This run uses the IHP SG13G2 PDK with a modified .lib file. The gates' delay, capacitance and power values were changed, so the results differ from those of the original IHP SG13G2. The other PDK files (.lef, .gds, wire RC) are unchanged.

`src/rtl/eject_sink_if.sv`:
```
// Eject-side bus for eject_sink: the router write handshake and the host read port.
// The master is the router/host side that drives requests; the slave is the sink.
interface eject_sink_if;
  logic        write_req_j;
  logic [63:0] eject;
  logic        w_j_ack;
  logic        rd_en;
  logic        rd_valid;
  logic [63:0] rd_data;

  modport master (
    output write_req_j, eject, rd_en,
    input  w_j_ack, rd_valid, rd_data
  );

  modport slave (
    input  write_req_j, eject, rd_en,
    output w_j_ack, rd_valid, rd_data
  );
endinterface

```
`src/rtl/eject_sink.sv`:
```
// Router eject-port consumer: acks single-flit packets, checks the destination,
// measures network latency and queues good flits in a show-ahead FIFO for the host.
module eject_sink #(
  parameter int DEPTH = 4,
  parameter int TS_W  = 20
) (
  input  logic            clk,
  input  logic            reset,
  input  logic [2:0]      X_cur,
  input  logic [2:0]      Y_cur,
  input  logic            end_sim,
  eject_sink_if.slave     bus,
  output logic [31:0]     pkt_count,
  output logic [15:0]     err_count,
  output logic [31:0]     lat_sum,
  output logic [TS_W-1:0] lat_max
);
  localparam int PTR_W = (DEPTH > 1) ? $clog2(DEPTH) : 1;
  localparam int CNT_W = $clog2(DEPTH + 1);

  typedef enum logic [1:0] {
    IDLE = 2'd0,
    ACK  = 2'd1,
    GAP  = 2'd2
  } state_t;

  state_t          state_q, state_d;
  logic [63:0]     flit_q, flit_d;
  logic [TS_W-1:0] lat_q, lat_d;
  logic [TS_W-1:0] cyc_q;
  logic            ack_q, ack_d;
  logic [PTR_W-1:0] wr_ptr_q, wr_ptr_d, rd_ptr_q, rd_ptr_d;
  logic [CNT_W-1:0] count_q, count_d;
  logic [31:0]     pkt_q, pkt_d;
  logic [15:0]     err_q, err_d;
  logic [31:0]     lat_sum_q, lat_sum_d;
  logic [TS_W-1:0] lat_max_q, lat_max_d;
  logic [63:0]     mem [DEPTH];

  logic            full_s, not_empty_s, dest_ok_s;
  logic            push_s, pop_s, misroute_s;
  logic [32:0]     sum_s;

  assign full_s      = (count_q == CNT_W'(DEPTH));
  assign not_empty_s = (count_q != CNT_W'(0));
  assign dest_ok_s   = (flit_q[63:61] == X_cur) && (flit_q[60:58] == Y_cur);
  assign pop_s       = bus.rd_en && not_empty_s;
  assign sum_s       = {1'b0, lat_sum_q} + {{(33-TS_W){1'b0}}, lat_q};

  // Handshake FSM: capture in IDLE, one-cycle ack and push/drop in ACK, settle in GAP.
  always_comb begin
    state_d    = state_q;
    flit_d     = flit_q;
    lat_d      = lat_q;
    ack_d      = 1'b0;
    push_s     = 1'b0;
    misroute_s = 1'b0;
    case (state_q)
      IDLE: begin
        if (bus.write_req_j && !full_s) begin
          flit_d  = bus.eject;
          lat_d   = cyc_q - bus.eject[51 -: TS_W];
          ack_d   = 1'b1;
          state_d = ACK;
        end else begin
          state_d = IDLE;
        end
      end
      ACK: begin
        if (dest_ok_s) begin
          push_s = 1'b1;
        end else begin
          misroute_s = 1'b1;
        end
        state_d = GAP;
      end
      GAP:     state_d = IDLE;
      default: state_d = IDLE;
    endcase
  end

  // Statistics: frozen while end_sim is high; sums and error count saturate.
  always_comb begin
    pkt_d     = pkt_q;
    err_d     = err_q;
    lat_sum_d = lat_sum_q;
    lat_max_d = lat_max_q;
    if (push_s && !end_sim) begin
      pkt_d     = pkt_q + 32'd1;
      lat_sum_d = sum_s[32] ? 32'hFFFF_FFFF : sum_s[31:0];
      lat_max_d = (lat_q > lat_max_q) ? lat_q : lat_max_q;
    end else begin
      pkt_d = pkt_q;
    end
    if (misroute_s && !end_sim && (err_q != 16'hFFFF)) begin
      err_d = err_q + 16'd1;
    end else begin
      err_d = err_q;
    end
  end

  // FIFO pointer and occupancy next-state; simultaneous push and pop leave count unchanged.
  always_comb begin
    wr_ptr_d = wr_ptr_q;
    rd_ptr_d = rd_ptr_q;
    if (push_s) begin
      wr_ptr_d = wr_ptr_q + PTR_W'(1);
    end else begin
      wr_ptr_d = wr_ptr_q;
    end
    if (pop_s) begin
      rd_ptr_d = rd_ptr_q + PTR_W'(1);
    end else begin
      rd_ptr_d = rd_ptr_q;
    end
    count_d = count_q + CNT_W'(push_s) - CNT_W'(pop_s);
  end

  // State, counters and FIFO control registers.
  always_ff @(posedge clk or negedge reset) begin
    if (!reset) begin
      state_q   <= IDLE;
      flit_q    <= 64'd0;
      lat_q     <= '0;
      cyc_q     <= '0;
      ack_q     <= 1'b0;
      wr_ptr_q  <= '0;
      rd_ptr_q  <= '0;
      count_q   <= '0;
      pkt_q     <= 32'd0;
      err_q     <= 16'd0;
      lat_sum_q <= 32'd0;
      lat_max_q <= '0;
    end else begin
      state_q   <= state_d;
      flit_q    <= flit_d;
      lat_q     <= lat_d;
      cyc_q     <= cyc_q + TS_W'(1);
      ack_q     <= ack_d;
      wr_ptr_q  <= wr_ptr_d;
      rd_ptr_q  <= rd_ptr_d;
      count_q   <= count_d;
      pkt_q     <= pkt_d;
      err_q     <= err_d;
      lat_sum_q <= lat_sum_d;
      lat_max_q <= lat_max_d;
    end
  end

  // FIFO storage; contents need no reset because emptiness is tracked by count_q.
  always_ff @(posedge clk) begin
    if (push_s) begin
      mem[wr_ptr_q] <= flit_q;
    end
  end

  assign bus.w_j_ack  = ack_q;
  assign bus.rd_valid = not_empty_s;
  assign bus.rd_data  = not_empty_s ? mem[rd_ptr_q] : 64'd0;
  assign pkt_count    = pkt_q;
  assign err_count    = err_q;
  assign lat_sum      = lat_sum_q;
  assign lat_max      = lat_max_q;
endmodule

```
`src/flat_wrapper.sv`:
```
// flat-port wrapper written by rule: the top's interface ports become plain ports
module eject_sink_flat 
#(
  parameter int DEPTH = 4,
  parameter int TS_W  = 20
)
  (clk, reset, X_cur, Y_cur, end_sim, pkt_count, err_count, lat_sum, lat_max, bus_write_req_j, bus_eject, bus_rd_en, bus_w_j_ack, bus_rd_valid, bus_rd_data);
  eject_sink_if bus_i ();
  input  logic clk;
  input  logic reset;
  input  logic [2:0] X_cur;
  input  logic [2:0] Y_cur;
  input  logic end_sim;
  output logic [31:0] pkt_count;
  output logic [15:0] err_count;
  output logic [31:0] lat_sum;
  output logic [TS_W-1:0] lat_max;
  input wire logic [$bits(bus_i.write_req_j)-1:0] bus_write_req_j;
  input wire logic [$bits(bus_i.eject)-1:0] bus_eject;
  input wire logic [$bits(bus_i.rd_en)-1:0] bus_rd_en;
  output wire logic [$bits(bus_i.w_j_ack)-1:0] bus_w_j_ack;
  output wire logic [$bits(bus_i.rd_valid)-1:0] bus_rd_valid;
  output wire logic [$bits(bus_i.rd_data)-1:0] bus_rd_data;
  assign bus_i.write_req_j = bus_write_req_j;
  assign bus_i.eject = bus_eject;
  assign bus_i.rd_en = bus_rd_en;
  assign bus_w_j_ack = bus_i.w_j_ack;
  assign bus_rd_valid = bus_i.rd_valid;
  assign bus_rd_data = bus_i.rd_data;
  eject_sink #(.DEPTH(DEPTH), .TS_W(TS_W)) u_core (.clk(clk), .reset(reset), .X_cur(X_cur), .Y_cur(Y_cur), .end_sim(end_sim), .bus(bus_i), .pkt_count(pkt_count), .err_count(err_count), .lat_sum(lat_sum), .lat_max(lat_max));
endmodule
```
`config.mk`:
```
export PLATFORM = ihp-sg13g2
export DESIGN_NAME = eject_sink_flat
export DESIGN_NICKNAME = d
export VERILOG_FILES = /design/src/rtl/eject_sink_if.sv /design/src/rtl/eject_sink.sv /design/src/flat_wrapper.sv
export SDC_FILE = /design/constraint.sdc
export NUM_CORES = 1
export LEC_CHECK = 0
export ABC_AREA = 1
export BUFFER_PORTS_ARGS = -buffer_cell sg13g2_buf_2
export CORE_AREA = 25 25 355 358
export CTS_BUF_LIST = sg13g2_buf_8
export DETAILED_ROUTE_END_ITERATION = 10
export DIE_AREA = 0 0 380 383
export GPL_TIMING_DRIVEN = 0
export LIB_FILES = /design/modified/sg13g2_stdcell_typ_1p20V_25C.lib
export PLACE_DENSITY = 0.63
export SYNTH_ARGS = -nofsm -noshare
export SYNTH_HDL_FRONTEND = slang
export SYNTH_SLANG_ARGS = --single-unit
export TNS_END_PERCENT = 50
```
`constraint.sdc`:
```
create_clock -name clk -period 7.5 [get_ports clk]
set_input_delay 1.875 -clock clk [delete_from_list [all_inputs] [get_ports clk]]
set_output_delay 1.875 -clock clk [all_outputs]
set_load 0.01 [all_outputs]
```
`ihp-sg13g2_excerpts/config.mk`:
```
# From ihp-sg13g2/config.mk (excerpt)
# The design's config.mk overrides what is set with ?=.
export DONT_USE_CELLS += \
sg13g2_lgcp_1 \
sg13g2_sighold \
sg13g2_slgcp_1 \
sg13g2_dfrbp_2
export IO_PLACER_V ?= Metal2
export IO_PLACER_H ?= Metal3
export CORE_MARGIN ?= 17.5
export PLACE_DENSITY ?= 0.65
export MIN_ROUTING_LAYER    ?= Metal2
export MAX_ROUTING_LAYER    ?= Metal5
```
`ihp-sg13g2_excerpts/tech.lef`:
```
# From ihp-sg13g2/lef/sg13g2_tech.lef (excerpt)
LAYER Metal2
  TYPE ROUTING ;
  DIRECTION VERTICAL ;
  PITCH 0.48 ;
  WIDTH 0.20 ;
END Metal2
LAYER Metal3
  TYPE ROUTING ;
  DIRECTION HORIZONTAL ;
  PITCH 0.42 ;
  WIDTH 0.20 ;
END Metal3
LAYER Metal4
  TYPE ROUTING ;
  DIRECTION VERTICAL ;
  PITCH 0.48 ;
  WIDTH 0.20 ;
END Metal4
LAYER Metal5
  TYPE ROUTING ;
  DIRECTION HORIZONTAL ;
  PITCH 0.42 ;
  WIDTH 0.20 ;
END Metal5
# From ihp-sg13g2/lef/sg13g2_stdcell.lef (excerpt)
SITE CoreSite
  CLASS CORE ;
  SIZE 0.48 BY 3.78 ;
END CoreSite
```
`ihp-sg13g2_excerpts/setRC.tcl`:
```
# From ihp-sg13g2/setRC.tcl (excerpt)
# kohm/um and pF/um, for estimates until the routed wires are extracted.
set_layer_rc -layer Metal2 -resistance 2.53519E-03 -capacitance 1.69121E-04
set_layer_rc -layer Metal3 -resistance 1.54329E-03 -capacitance 1.82832E-04
set_layer_rc -layer Metal4 -resistance 6.31424E-04 -capacitance 1.66454E-04
set_layer_rc -layer Metal5 -resistance 6.84051E-04 -capacitance 8.57431E-05
set_wire_rc -signal -resistance 2.07259E-03 -capacitance 1.73072E-04
set_wire_rc -clock -resistance 2.48603E-03 -capacitance 1.44812E-04
```
`ihp-sg13g2_excerpts/modified/cells.lib`:
```
/* modified .lib: these are not the original PDK's values */
/* An excerpt, not the whole library; the values are the modified ones that the flow read. It holds,
   for a selection of cell families, the type with the most total area after synthesis. It also
   covers part of the worst setup path after synthesis. Some of that path's arcs have their delay
   table, with only the index points near the path's slews and loads. Where several tables fit an
   arc's edges, the slowest sets its delay; tables that set no delay on this path are left out.
   Further tables are examples, with their first few index points only. Everything else is left out.
   */
/* /design/modified/sg13g2_stdcell_typ_1p20V_25C.lib (modified) */
library (sg13g2_stdcell_typ_1p20V_25C) {
  delay_model : table_lookup;
  capacitive_load_unit (1,pf);
  leakage_power_unit : "1pW";
  time_unit : "1ns";
  voltage_unit : "1V";
  nom_voltage : 1.2;
  power_lut_template (POWER_7x7ds1) {
    variable_1 : input_transition_time;
    variable_2 : total_output_net_capacitance;
  }
  lu_table_template (TIMING_DELAY_7x7ds1) {
    variable_1 : input_net_transition;
    variable_2 : total_output_net_capacitance;
  }
  power_lut_template (passive_POWER_7x1ds1) {
    variable_1 : input_transition_time;
  }
  cell (sg13g2_a21oi_1) {
    area : 9.072;
    cell_leakage_power : 147.675;
    pin (Y) {
      direction : "output";
      function : "!((A1*A2)+B1)";
      timing () {
        related_pin : "A1";
        timing_sense : negative_unate;
        timing_type : combinational;
        cell_rise (TIMING_DELAY_7x7ds1) {
          index_1 ("0.0186, 0.0966, 0.174");
          index_2 ("0.001, 0.0234");
          values ( \
            "0.07834, 0.298434", \
            "0.121322, 0.352641", \
            "0.14485, 0.398215" \
          );
        }
      }
    }
    pin (A1) {
      direction : "input";
      capacitance : 0.00385782;
      rise_capacitance : 0.00382198;
      fall_capacitance : 0.00389366;
    }
    pin (A2) {
      direction : "input";
      capacitance : 0.00390335;
      rise_capacitance : 0.00396265;
      fall_capacitance : 0.00384404;
    }
    pin (B1) {
      direction : "input";
      capacitance : 0.00368421;
      rise_capacitance : 0.00377446;
      fall_capacitance : 0.00359397;
    }
  }
  cell (sg13g2_and2_1) {
    area : 9.072;
    cell_leakage_power : 200.911;
    pin (X) {
      direction : "output";
      function : "(A*B)";
      timing () {
        related_pin : "A";
        timing_sense : positive_unate;
        timing_type : combinational;
        cell_rise (TIMING_DELAY_7x7ds1) {
          index_1 ("0.0186, 0.0966, 0.174");
          index_2 ("0.001, 0.0234");
          values ( \
            "0.0841978, 0.171554", \
            "0.125079, 0.213671", \
            "0.151906, 0.241548" \
          );
        }
      }
    }
    pin (A) {
      direction : "input";
      capacitance : 0.00300022;
      rise_capacitance : 0.00300236;
      fall_capacitance : 0.00299807;
    }
    pin (B) {
      direction : "input";
      capacitance : 0.00299262;
      rise_capacitance : 0.00305561;
      fall_capacitance : 0.00292963;
    }
  }
  cell (sg13g2_buf_1) {
    area : 7.2576;
    cell_leakage_power : 211.809;
    pin (X) {
      direction : "output";
      function : "A";
    }
    pin (A) {
      direction : "input";
      capacitance : 0.00303294;
      rise_capacitance : 0.00307226;
      fall_capacitance : 0.00299363;
    }
  }
  cell (sg13g2_buf_4) {
    area : 14.5152;
    pin (X) {
      direction : "output";
      function : "A";
      timing () {
        related_pin : "A";
        timing_sense : positive_unate;
        timing_type : combinational;
        cell_fall (TIMING_DELAY_7x7ds1) {
          index_1 ("0.0966, 0.174, 0.3294");
          index_2 ("0.001, 0.0936");
          values ( \
            "0.143777, 0.237679", \
            "0.179316, 0.276222", \
            "0.229887, 0.333769" \
          );
        }
      }
    }
    pin (A) {
      direction : "input";
      capacitance : 0.00496088;
      rise_capacitance : 0.00517133;
      fall_capacitance : 0.00475045;
    }
  }
  cell (sg13g2_dfrbpq_1) {
    area : 48.9888;
    cell_leakage_power : 796.405;
    pin (Q) {
      direction : "output";
      function : "IQ";
      timing () {
        related_pin : "CLK";
        timing_sense : non_unate;
        timing_type : rising_edge;
        cell_rise (TIMING_DELAY_7x7ds1) {
          index_1 ("0.0186, 0.0966");
          index_2 ("0.001, 0.0234, 0.039");
          values ( \
            "0.281362, 0.398801, 0.47677", \
            "0.348989, 0.467464, 0.545641" \
          );
        }
      }
    }
    pin (CLK) {
      direction : "input";
      capacitance : 0.00351749;
      rise_capacitance : 0.00377107;
      fall_capacitance : 0.00322165;
      internal_power () {
        rise_power (passive_POWER_7x1ds1) {
          index_1 ("0.0186, 0.0966");
          values ( \
            "0.0100526, 0.00970106" \
          );
        }
      }
    }
    pin (D) {
      direction : "input";
      capacitance : 0.00180292;
      rise_capacitance : 0.0017901;
      fall_capacitance : 0.00181574;
    }
    pin (RESET_B) {
      direction : "input";
      capacitance : 0.00646006;
      rise_capacitance : 0.00647267;
      fall_capacitance : 0.00644954;
    }
    ff (IQ,IQN) {
      clear : "RESET_B'";
      clocked_on : "CLK";
      next_state : "D";
    }
  }
  cell (sg13g2_inv_1) {
    area : 5.4432;
    cell_leakage_power : 85.6844;
    pin (Y) {
      direction : "output";
      function : "!(A)";
      timing () {
        related_pin : "A";
        timing_sense : negative_unate;
        timing_type : combinational;
        cell_rise (TIMING_DELAY_7x7ds1) {
          index_1 ("0.0186, 0.0966");
          index_2 ("0.001, 0.0234, 0.039");
          values ( \
            "0.031464, 0.129892, 0.19605", \
            "0.0609451, 0.19489, 0.263683" \
          );
        }
      }
    }
    pin (A) {
      direction : "input";
      capacitance : 0.00275275;
      rise_capacitance : 0.00280243;
      fall_capacitance : 0.00270308;
    }
  }
  cell (sg13g2_nand2_1) {
    area : 7.2576;
    cell_leakage_power : 170.616;
    pin (Y) {
      direction : "output";
      function : "!(A*B)";
      internal_power () {
        related_pin : "B";
        rise_power (POWER_7x7ds1) {
          index_1 ("0.0186, 0.0966, 0.174");
          index_2 ("0.001, 0.0234");
          values ( \
            "0.00141943, 0.00152679", \
            "0.00130842, 0.00142773", \
            "0.00139308, 0.00138286" \
          );
        }
      }
    }
    pin (A) {
      direction : "input";
      capacitance : 0.00392486;
      rise_capacitance : 0.00398159;
      fall_capacitance : 0.00386814;
    }
    pin (B) {
      direction : "input";
      capacitance : 0.00405024;
      rise_capacitance : 0.0042106;
      fall_capacitance : 0.00388987;
    }
  }
  cell (sg13g2_nand3_1) {
    area : 9.072;
    pin (Y) {
      direction : "output";
      function : "!(A*B*C)";
      timing () {
        related_pin : "B";
        timing_sense : negative_unate;
        timing_type : combinational;
        cell_fall (TIMING_DELAY_7x7ds1) {
          index_1 ("0.0966, 0.174, 0.3294");
          index_2 ("0.001, 0.0234, 0.039");
          values ( \
            "0.131639, 0.370288, 0.525448", \
            "0.160085, 0.422654, 0.580524", \
            "0.19844, 0.512155, 0.682282" \
          );
        }
      }
    }
    pin (A) {
      direction : "input";
      capacitance : 0.00391649;
      rise_capacitance : 0.00396541;
      fall_capacitance : 0.00386757;
    }
    pin (B) {
      direction : "input";
      capacitance : 0.00409291;
      rise_capacitance : 0.00423628;
      fall_capacitance : 0.00394954;
    }
    pin (C) {
      direction : "input";
      capacitance : 0.00405167;
      rise_capacitance : 0.00421634;
      fall_capacitance : 0.003887;
    }
  }
  cell (sg13g2_nor2_1) {
    area : 7.2576;
    cell_leakage_power : 143.458;
    pin (Y) {
      direction : "output";
      function : "!(A+B)";
    }
    pin (A) {
      direction : "input";
      capacitance : 0.00422655;
      rise_capacitance : 0.00418693;
      fall_capacitance : 0.00426616;
    }
    pin (B) {
      direction : "input";
      capacitance : 0.00405749;
      rise_capacitance : 0.00415995;
      fall_capacitance : 0.00395502;
    }
  }
  cell (sg13g2_nor2_2) {
    area : 10.8864;
    pin (Y) {
      direction : "output";
      function : "!(A+B)";
      timing () {
        related_pin : "B";
        timing_sense : negative_unate;
        timing_type : combinational;
        cell_rise (TIMING_DELAY_7x7ds1) {
          index_1 ("0.0966, 0.174");
          index_2 ("0.001, 0.0234");
          values ( \
            "0.0866626, 0.223847", \
            "0.104405, 0.27151" \
          );
        }
      }
    }
    pin (A) {
      direction : "input";
      capacitance : 0.00806661;
      rise_capacitance : 0.00800306;
      fall_capacitance : 0.00813017;
    }
    pin (B) {
      direction : "input";
      capacitance : 0.00779;
      rise_capacitance : 0.00799406;
      fall_capacitance : 0.00758594;
    }
  }
  cell (sg13g2_nor2b_2) {
    area : 12.7008;
    pin (Y) {
      direction : "output";
      function : "!(A+!B_N)";
      timing () {
        related_pin : "A";
        timing_sense : negative_unate;
        timing_type : combinational;
        cell_rise (TIMING_DELAY_7x7ds1) {
          index_1 ("0.0966, 0.174");
          index_2 ("0.001, 0.0468");
          values ( \
            "0.0861929, 0.339768", \
            "0.103661, 0.396181" \
          );
        }
      }
    }
    pin (A) {
      direction : "input";
      capacitance : 0.00788359;
      rise_capacitance : 0.00810089;
      fall_capacitance : 0.00766631;
    }
    pin (B_N) {
      direction : "input";
      capacitance : 0.00372585;
      rise_capacitance : 0.00378778;
      fall_capacitance : 0.00366393;
    }
  }
  cell (sg13g2_o21ai_1) {
    area : 9.072;
    cell_leakage_power : 271.01;
    pin (Y) {
      direction : "output";
      function : "!((A1+A2)*B1)";
      timing () {
        related_pin : "A1";
        timing_sense : negative_unate;
        timing_type : combinational;
        cell_rise (TIMING_DELAY_7x7ds1) {
          index_1 ("0.0186, 0.0966");
          index_2 ("0.001, 0.0234");
          values ( \
            "0.116973, 0.391347", \
            "0.16686, 0.448056" \
          );
        }
      }
      internal_power () {
        related_pin : "B1";
        rise_power (POWER_7x7ds1) {
          index_1 ("0.0186, 0.0966");
          index_2 ("0.001, 0.0234, 0.039");
          values ( \
            "0.0017434, 0.00227209, 0.00226424", \
            "0.00158552, 0.00202911, 0.00206923" \
          );
        }
      }
    }
    pin (A1) {
      direction : "input";
      capacitance : 0.00418072;
      rise_capacitance : 0.00429558;
      fall_capacitance : 0.00406586;
    }
    pin (A2) {
      direction : "input";
      capacitance : 0.00414234;
      rise_capacitance : 0.00437415;
      fall_capacitance : 0.00391054;
    }
    pin (B1) {
      direction : "input";
      capacitance : 0.00397994;
      rise_capacitance : 0.00409153;
      fall_capacitance : 0.00386835;
    }
  }
  cell (sg13g2_or2_1) {
    area : 9.072;
    cell_leakage_power : 210.258;
    pin (X) {
      direction : "output";
      function : "(A+B)";
      timing () {
        related_pin : "A";
        timing_sense : positive_unate;
        timing_type : combinational;
        cell_rise (TIMING_DELAY_7x7ds1) {
          index_1 ("0.0186, 0.0966, 0.174");
          index_2 ("0.001, 0.0234");
          values ( \
            "0.0879321, 0.190852", \
            "0.145907, 0.249644", \
            "0.183295, 0.288388" \
          );
        }
      }
    }
    pin (A) {
      direction : "input";
      capacitance : 0.00261688;
      rise_capacitance : 0.00260686;
      fall_capacitance : 0.00262688;
    }
    pin (B) {
      direction : "input";
      capacitance : 0.00243495;
      rise_capacitance : 0.0024899;
      fall_capacitance : 0.00237999;
    }
  }
  cell (sg13g2_tiehi) {
    area : 7.2576;
    cell_leakage_power : 80.1312;
    pin (L_HI) {
      direction : "output";
      function : "1";
    }
  }
  cell (sg13g2_xnor2_1) {
    area : 14.5152;
    cell_leakage_power : 259.04;
    pin (Y) {
      direction : "output";
      function : "!(A^B)";
    }
    pin (A) {
      direction : "input";
      capacitance : 0.00612775;
      rise_capacitance : 0.00616393;
      fall_capacitance : 0.00609157;
    }
    pin (B) {
      direction : "input";
      capacitance : 0.00554626;
      rise_capacitance : 0.00556947;
      fall_capacitance : 0.00552304;
    }
  }
  cell (sg13g2_xor2_1) {
    area : 14.5152;
    pin (X) {
      direction : "output";
      function : "(A^B)";
      timing () {
        related_pin : "B";
        timing_sense : positive_unate;
        timing_type : combinational;
        when : "!A";
        cell_fall (TIMING_DELAY_7x7ds1) {
          index_1 ("0.0186, 0.0966, 0.174");
          index_2 ("0.001, 0.0234");
          values ( \
            "0.0955381, 0.167414", \
            "0.13237, 0.20595", \
            "0.157451, 0.232882" \
          );
        }
      }
    }
    pin (A) {
      direction : "input";
      capacitance : 0.00626234;
      rise_capacitance : 0.00633688;
      fall_capacitance : 0.0061878;
    }
    pin (B) {
      direction : "input";
      capacitance : 0.00559781;
      rise_capacitance : 0.00568628;
      fall_capacitance : 0.00550935;
    }
  }
}
```
Results with the modified .lib:
Use of the excerpt's cells after synthesis.
Instances and area: dfrbpq_1 (number 469, area of all instances 22975.7 um^2); o21ai_1 (number 394, area of all instances 3574.4 um^2); nand2_1 (number 450, area of all instances 3265.9 um^2); a21oi_1 (number 227, area of all instances 2059.3 um^2); inv_1 (number 281, area of all instances 1529.5 um^2); xnor2_1 (number 83, area of all instances 1204.8 um^2); buf_1 (number 145, area of all instances 1052.4 um^2); nor2_1 (number 135, area of all instances 979.8 um^2); nand3_1 (number 107, area of all instances 970.7 um^2); xor2_1 (number 31, area of all instances 450.0 um^2); and2_1 (number 19, area of all instances 172.4 um^2); nor2b_2 (number 6, area of all instances 76.2 um^2); nor2_2 (number 4, area of all instances 43.5 um^2); buf_4 (number 2, area of all instances 29.0 um^2); or2_1 (number 1, area of all instances 9.1 um^2); tiehi (number 1, area of all instances 7.3 um^2); types not in the excerpt (17) (number 261, area of all instances 2638.9 um^2); total (number 2616, area of all instances 41038.8 um^2).

Cell delays on the worst setup path before layout. OpenSTA, ideal clock, no wires.

Kind: input to register. Arrival at the input port: 1.8750 ns.

Arc by arc: xor2_1 (pins B->X, transitions fall->fall, input transition 0.0000 ns, output load 0.0078 pF, arc delay 0.1086 ns); nor4_2 (pins C->Y, transitions fall->rise, input transition 0.0841 ns, output load 0.0084 pF, arc delay 0.2628 ns); nand3_1 (pins B->Y, transitions rise->fall, input transition 0.2314 ns, output load 0.0048 pF, arc delay 0.2214 ns); buf_4 (pins A->X, transitions fall->fall, input transition 0.1607 ns, output load 0.0316 pF, arc delay 0.2051 ns); nor3_2 (pins C->Y, transitions fall->rise, input transition 0.0626 ns, output load 0.0176 pF, arc delay 0.2279 ns); nand2_2 (pins A->Y, transitions rise->fall, input transition 0.2677 ns, output load 0.0132 pF, arc delay 0.1913 ns); nor2b_2 (pins A->Y, transitions fall->rise, input transition 0.1486 ns, output load 0.0134 pF, arc delay 0.1738 ns); nand2_2 (pins A->Y, transitions rise->fall, input transition 0.1549 ns, output load 0.0132 pF, arc delay 0.1571 ns); nor2b_2 (pins A->Y, transitions fall->rise, input transition 0.1227 ns, output load 0.0134 pF, arc delay 0.1644 ns); nand2_2 (pins A->Y, transitions rise->fall, input transition 0.1486 ns, output load 0.0131 pF, arc delay 0.1543 ns); nor2_2 (pins B->Y, transitions fall->rise, input transition 0.1223 ns, output load 0.0133 pF, arc delay 0.1734 ns); nand2_2 (pins A->Y, transitions rise->fall, input transition 0.1479 ns, output load 0.0132 pF, arc delay 0.1544 ns); nor2b_2 (pins A->Y, transitions fall->rise, input transition 0.1190 ns, output load 0.0134 pF, arc delay 0.1630 ns); nand2_2 (pins A->Y, transitions rise->fall, input transition 0.1477 ns, output load 0.0132 pF, arc delay 0.1543 ns); nor2b_2 (pins A->Y, transitions fall->rise, input transition 0.1227 ns, output load 0.0134 pF, arc delay 0.1644 ns); nand2_2 (pins A->Y, transitions rise->fall, input transition 0.1486 ns, output load 0.0131 pF, arc delay 0.1543 ns); nor2_2 (pins B->Y, transitions fall->rise, input transition 0.1223 ns, output load 0.0134 pF, arc delay 0.1741 ns); nand2_2 (pins A->Y, transitions rise->fall, input transition 0.1486 ns, output load 0.0132 pF, arc delay 0.1547 ns); nor2b_2 (pins A->Y, transitions fall->rise, input transition 0.1209 ns, output load 0.0134 pF, arc delay 0.1638 ns); nand2_2 (pins A->Y, transitions rise->fall, input transition 0.1482 ns, output load 0.0132 pF, arc delay 0.1545 ns); nor2b_2 (pins A->Y, transitions fall->rise, input transition 0.1228 ns, output load 0.0133 pF, arc delay 0.1637 ns); nand2_2 (pins A->Y, transitions rise->fall, input transition 0.1479 ns, output load 0.0131 pF, arc delay 0.1540 ns); nor2_2 (pins B->Y, transitions fall->rise, input transition 0.1186 ns, output load 0.0134 pF, arc delay 0.1721 ns); nand3_1 (pins A->Y, transitions rise->fall, input transition 0.1471 ns, output load 0.0086 pF, arc delay 0.2233 ns); nor2b_1 (pins B_N->Y, transitions fall->fall, input transition 0.1876 ns, output load 0.0018 pF, arc delay 0.1976 ns).

Data arrival time: 6.2632 ns. Required time: 7.2629 ns. Setup slack: 0.9997 ns.

Results with the modified .lib:
==> flow_summary.ini <==
[cts]
max-clock-path-buffers = 3
clk_pin_slew_ns = 0.06
tritoncts = done
hold_buffers = 0
cts_setup_buffers = 0
clkLatencyLatePin_ns = 0.63
cts_sinks = 469
numCtsBuffers = 76
cts_htree_levels = 4
cts.repair.resized = 0
cts_root_buf = buf_8

[drt]
drtIter0Drc = 885
drt-total-wl_um = 99080
dr.pass1.iters = 5
drcViolationCount = 0
num_vias = 18970
drt.antenna.violating_nets = 0
wl_per_cell_um = 29.43
vias_per_cell = 5.637

[floorplan]
fp.dieH_um = 383
core-area_mm2 = 0.1083
dieArea_mm2 = 0.1455
tap_cells = 0
ios = 241
die_w_um = 380
start_util = 0.3790
rows = 87

[layout]
drive_gt1_frac = 0.1055
diodes = 0
nets = 3437
syn_to_final_growth_pct = 17.56
finalNonFillerCells = 3366

[global_route]
use_metal3 = 0.1514
grt_max_degree = 17
grt_usage = 0.08791
grt_pass1_wl_um = 145800
antenna_found_initial = 1
busiest_layer = Metal2
metal4_usage = 0.0005444
metal2_usage = 0.2040
grt_pass1_vias = 19740
grt-ovfl-total = 0

[setup_path]
r2r_setup_slack_ns = 1.26
path_class = input pin to flop
startpoint = X_cur[0]
end_kind = flop
required_ns = 7.90
r2r-start = u_core.lat_q[1]$_DFFE_PN0P_
cp.arrival_ns = 7.25
reg2reg_depth = 26
r2r_end = u_core.lat_sum[12]$_DFFE_PN0P_
setup.worst_path.end = u_core.pkt_count[25]$_DFFE_PN0P_
crit_path_max_fanout = 8
critical_path.startpoint_type = input pin

[placed_design]
place_inst = 3284
port_buffers = 240
post-dp-hpwl_um = 78160
gp_congestion = 0.5205
dpl_worst_slack_ns = -0.03128

[power]
peakVddDrop_mv = 4.455
p_per_area_mw_per_mm2 = 159.8
p_leak_nw = 5662

[sta]
setup_slack_ns = 0.6543
setup-violations-final = 0
drv_fanout = 1
tightest_slew_ns = 0.5885
period_minus_slack_ns = 6.846
rsz0062_at_grt = no
drv_slew = 0
finalClockSkew_ns = 0.02200
hold_viol_final = 0
slew_headroom = 0.7653
fmax_mhz = 146.1
finalCritPeriodShare = 0.9128

[run_status]
status = finished, violations left
violations = max-fanout violations

[logic_synthesis]
synth_area_mm2 = 0.04104
synth-seq-cells = 469
yosysWarnings = 1
postSynthAreaPerCell_um2 = 15.69
yosysSeqAreaShare = 0.5599
synthCells = 2616
synth_cell_types = 33

[hold_path]
whs_path_depth = 1
hold_path.class = flop to flop

[flow_run]
maxCapViolCount = 0
==> worst min-delay path by stage <==
stage | slack (ns) | end | from
CTS | 0.54 | u_core.pkt_count[11]$_DFFE_PN0P_ | u_core.pkt_count[11]$_DFFE_PN0P_
global placement | 0.50 | u_core.cyc_q[19]$_DFF_PN0_ | u_core.cyc_q[19]$_DFF_PN0_
floorplan | 0.48 | u_core.cyc_q[19]$_DFF_PN0_ | u_core.cyc_q[19]$_DFF_PN0_
finish | 0.53 | u_core.pkt_count[11]$_DFFE_PN0P_ | u_core.pkt_count[11]$_DFFE_PN0P_
global route | 0.57 | u_core.pkt_count[4]$_DFFE_PN0P_ | u_core.pkt_count[4]$_DFFE_PN0P_
detailed placement | 0.51 | u_core.pkt_count[11]$_DFFE_PN0P_ | u_core.pkt_count[11]$_DFFE_PN0P_
==> report_power, final <==
group / internal, mW / switching (mW)
logic: 0.609 / 1.70
registers: 3.72 / 0.223
clock network: 0.676 / 0.773
==> area by class of cell <==
cell class	instances	area, µm²
Clock inverter	1	10.89
Multi-Input combinational cell	1712	15350
Timing Repair Buffer	413	3433
Inverter	284	1584
Clock buffer	81	1911
Tie cell	256	1858
Sequential cell	469	22980
Fill cell	6632	60040
Buffer	150	1123
==> logic make-up after synthesis <==
kind of cell / synth area share
and+or+nand+nor: 0.1871
AOI/OAI and AO/OA: 0.1466
DFF: 0.5599
buffers and inverters: 0.06596
xor gates and xnor gates: 0.04032
other: 0.0001768
==> stage by stage <==
| step | cell area, µm² | hold slack (ns) | setup TNS [ns] | util | power (mW) |
|---|---|---|---|---|---|
| after floorplan | 42890 | 0.4781 | 0 | - | 5.310 |
| after global placement | 45070 | 0.4975 | -11.34 | 0.4162 | 6.208 |
| after detailed placement | 46320 | 0.5055 | -0.03128 | 0.4278 | 6.329 |
| after CTS | 48240 | 0.5373 | 0 | 0.4455 | 7.759 |
| after global routing | 48240 | 0.5655 | 0 | 0.4455 | 8.155 |
| final | 48240 | 0.5292 | 0 | 0.4455 | 7.710 |
==> synthesized netlist by cell type <==
master | count | area, µm²
a21o_1 | 3 | 38.10
a21oi_1 | 227 | 2059
a221oi_1 | 2 | 29.03
a22oi_1 | 29 | 314.6
and2_1 | 19 | 172.4
and3_1 | 4 | 50.80
and4_1 | 2 | 29.03
buf_1 | 145 | 1052
buf_2 | 2 | 18.14
buf_4 | 2 | 29.03
buf_8 | 1 | 23.59
dfrbpq_1 | 469 | 22980
inv_1 | 281 | 1530
inv_8 | 3 | 54.43
nand2_1 | 450 | 3266
nand2_2 | 11 | 119.8
nand2b_1 | 147 | 1334
nand3_1 | 107 | 970.7
nand3b_1 | 11 | 139.7
nand4_1 | 12 | 130.6
nor2_1 | 135 | 979.8
nor2_2 | 4 | 43.55
nor2b_1 | 16 | 145.2
nor2b_2 | 6 | 76.20
nor3_1 | 9 | 81.65
nor3_2 | 2 | 32.66
nor4_1 | 5 | 54.43
nor4_2 | 2 | 43.55
o21ai_1 | 394 | 3574
or2_1 | 1 | 9.072
tiehi | 1 | 7.258
xnor2_1 | 83 | 1205
xor2_1 | 31 | 450.0
==> placed cells by master, fill, tap and decap left out, types with 9 or more instances in the layout <==
cell      count
dfrbpq_1    469
nand2_1     450
o21ai_1     394
buf_1       318
inv_1       281
tiehi       256
buf_2       242
a21oi_1     227
nand2b_1    147
nor2_1      135
nand3_1     107
xnor2_1      83
buf_8        82
xor2_1       31
a22oi_1      29
and2_1       19
nor2b_1      16
nand4_1      12
nand2_2      11
nand3b_1     11
nor3_1        9
==> critical path, stage by stage <==
cell and delay, ns:
buf_2 0.09, xor2_1 0.13, nor4_2 0.38, nand3_1 0.46, buf_4 0.31, nor3_2 0.27, nand2_2 0.22, nor2b_2 0.19
nand2_2 0.17, nor2b_2 0.18, nand2_2 0.17, nor2_2 0.19, nand2_2 0.17, nor2b_2 0.17, nand2_2 0.16, nor2b_2 0.19
nand2_2 0.18, nor2_2 0.20, nand2_2 0.17, nor2b_2 0.18, nand2_2 0.17, nor2b_2 0.17, nand2_2 0.17, nor2_2 0.21
nand3_1 0.26, nor2b_1 0.21
==> state kept, by name (all words and copies together), names as in the netlist <==
name	count
u_core.mem	256
u_core.flit_q	64
u_core.lat_sum	32
u_core.pkt_count	32
u_core.cyc_q	20
u_core.lat_max	20
u_core.lat_q	20
u_core.err_count	16
u_core.count_q	3
u_core.rd_ptr_q	2
u_core.state_q	2
u_core.wr_ptr_q	2
==> per-layer routing <==
layer	wire [µm]	part of all wire
Metal2	50070	0.51
Metal3	46830	0.47
Metal4	2136	0.022
Metal5	36	0.00036
No activity file was read; power rests on OpenSTA's default activity.
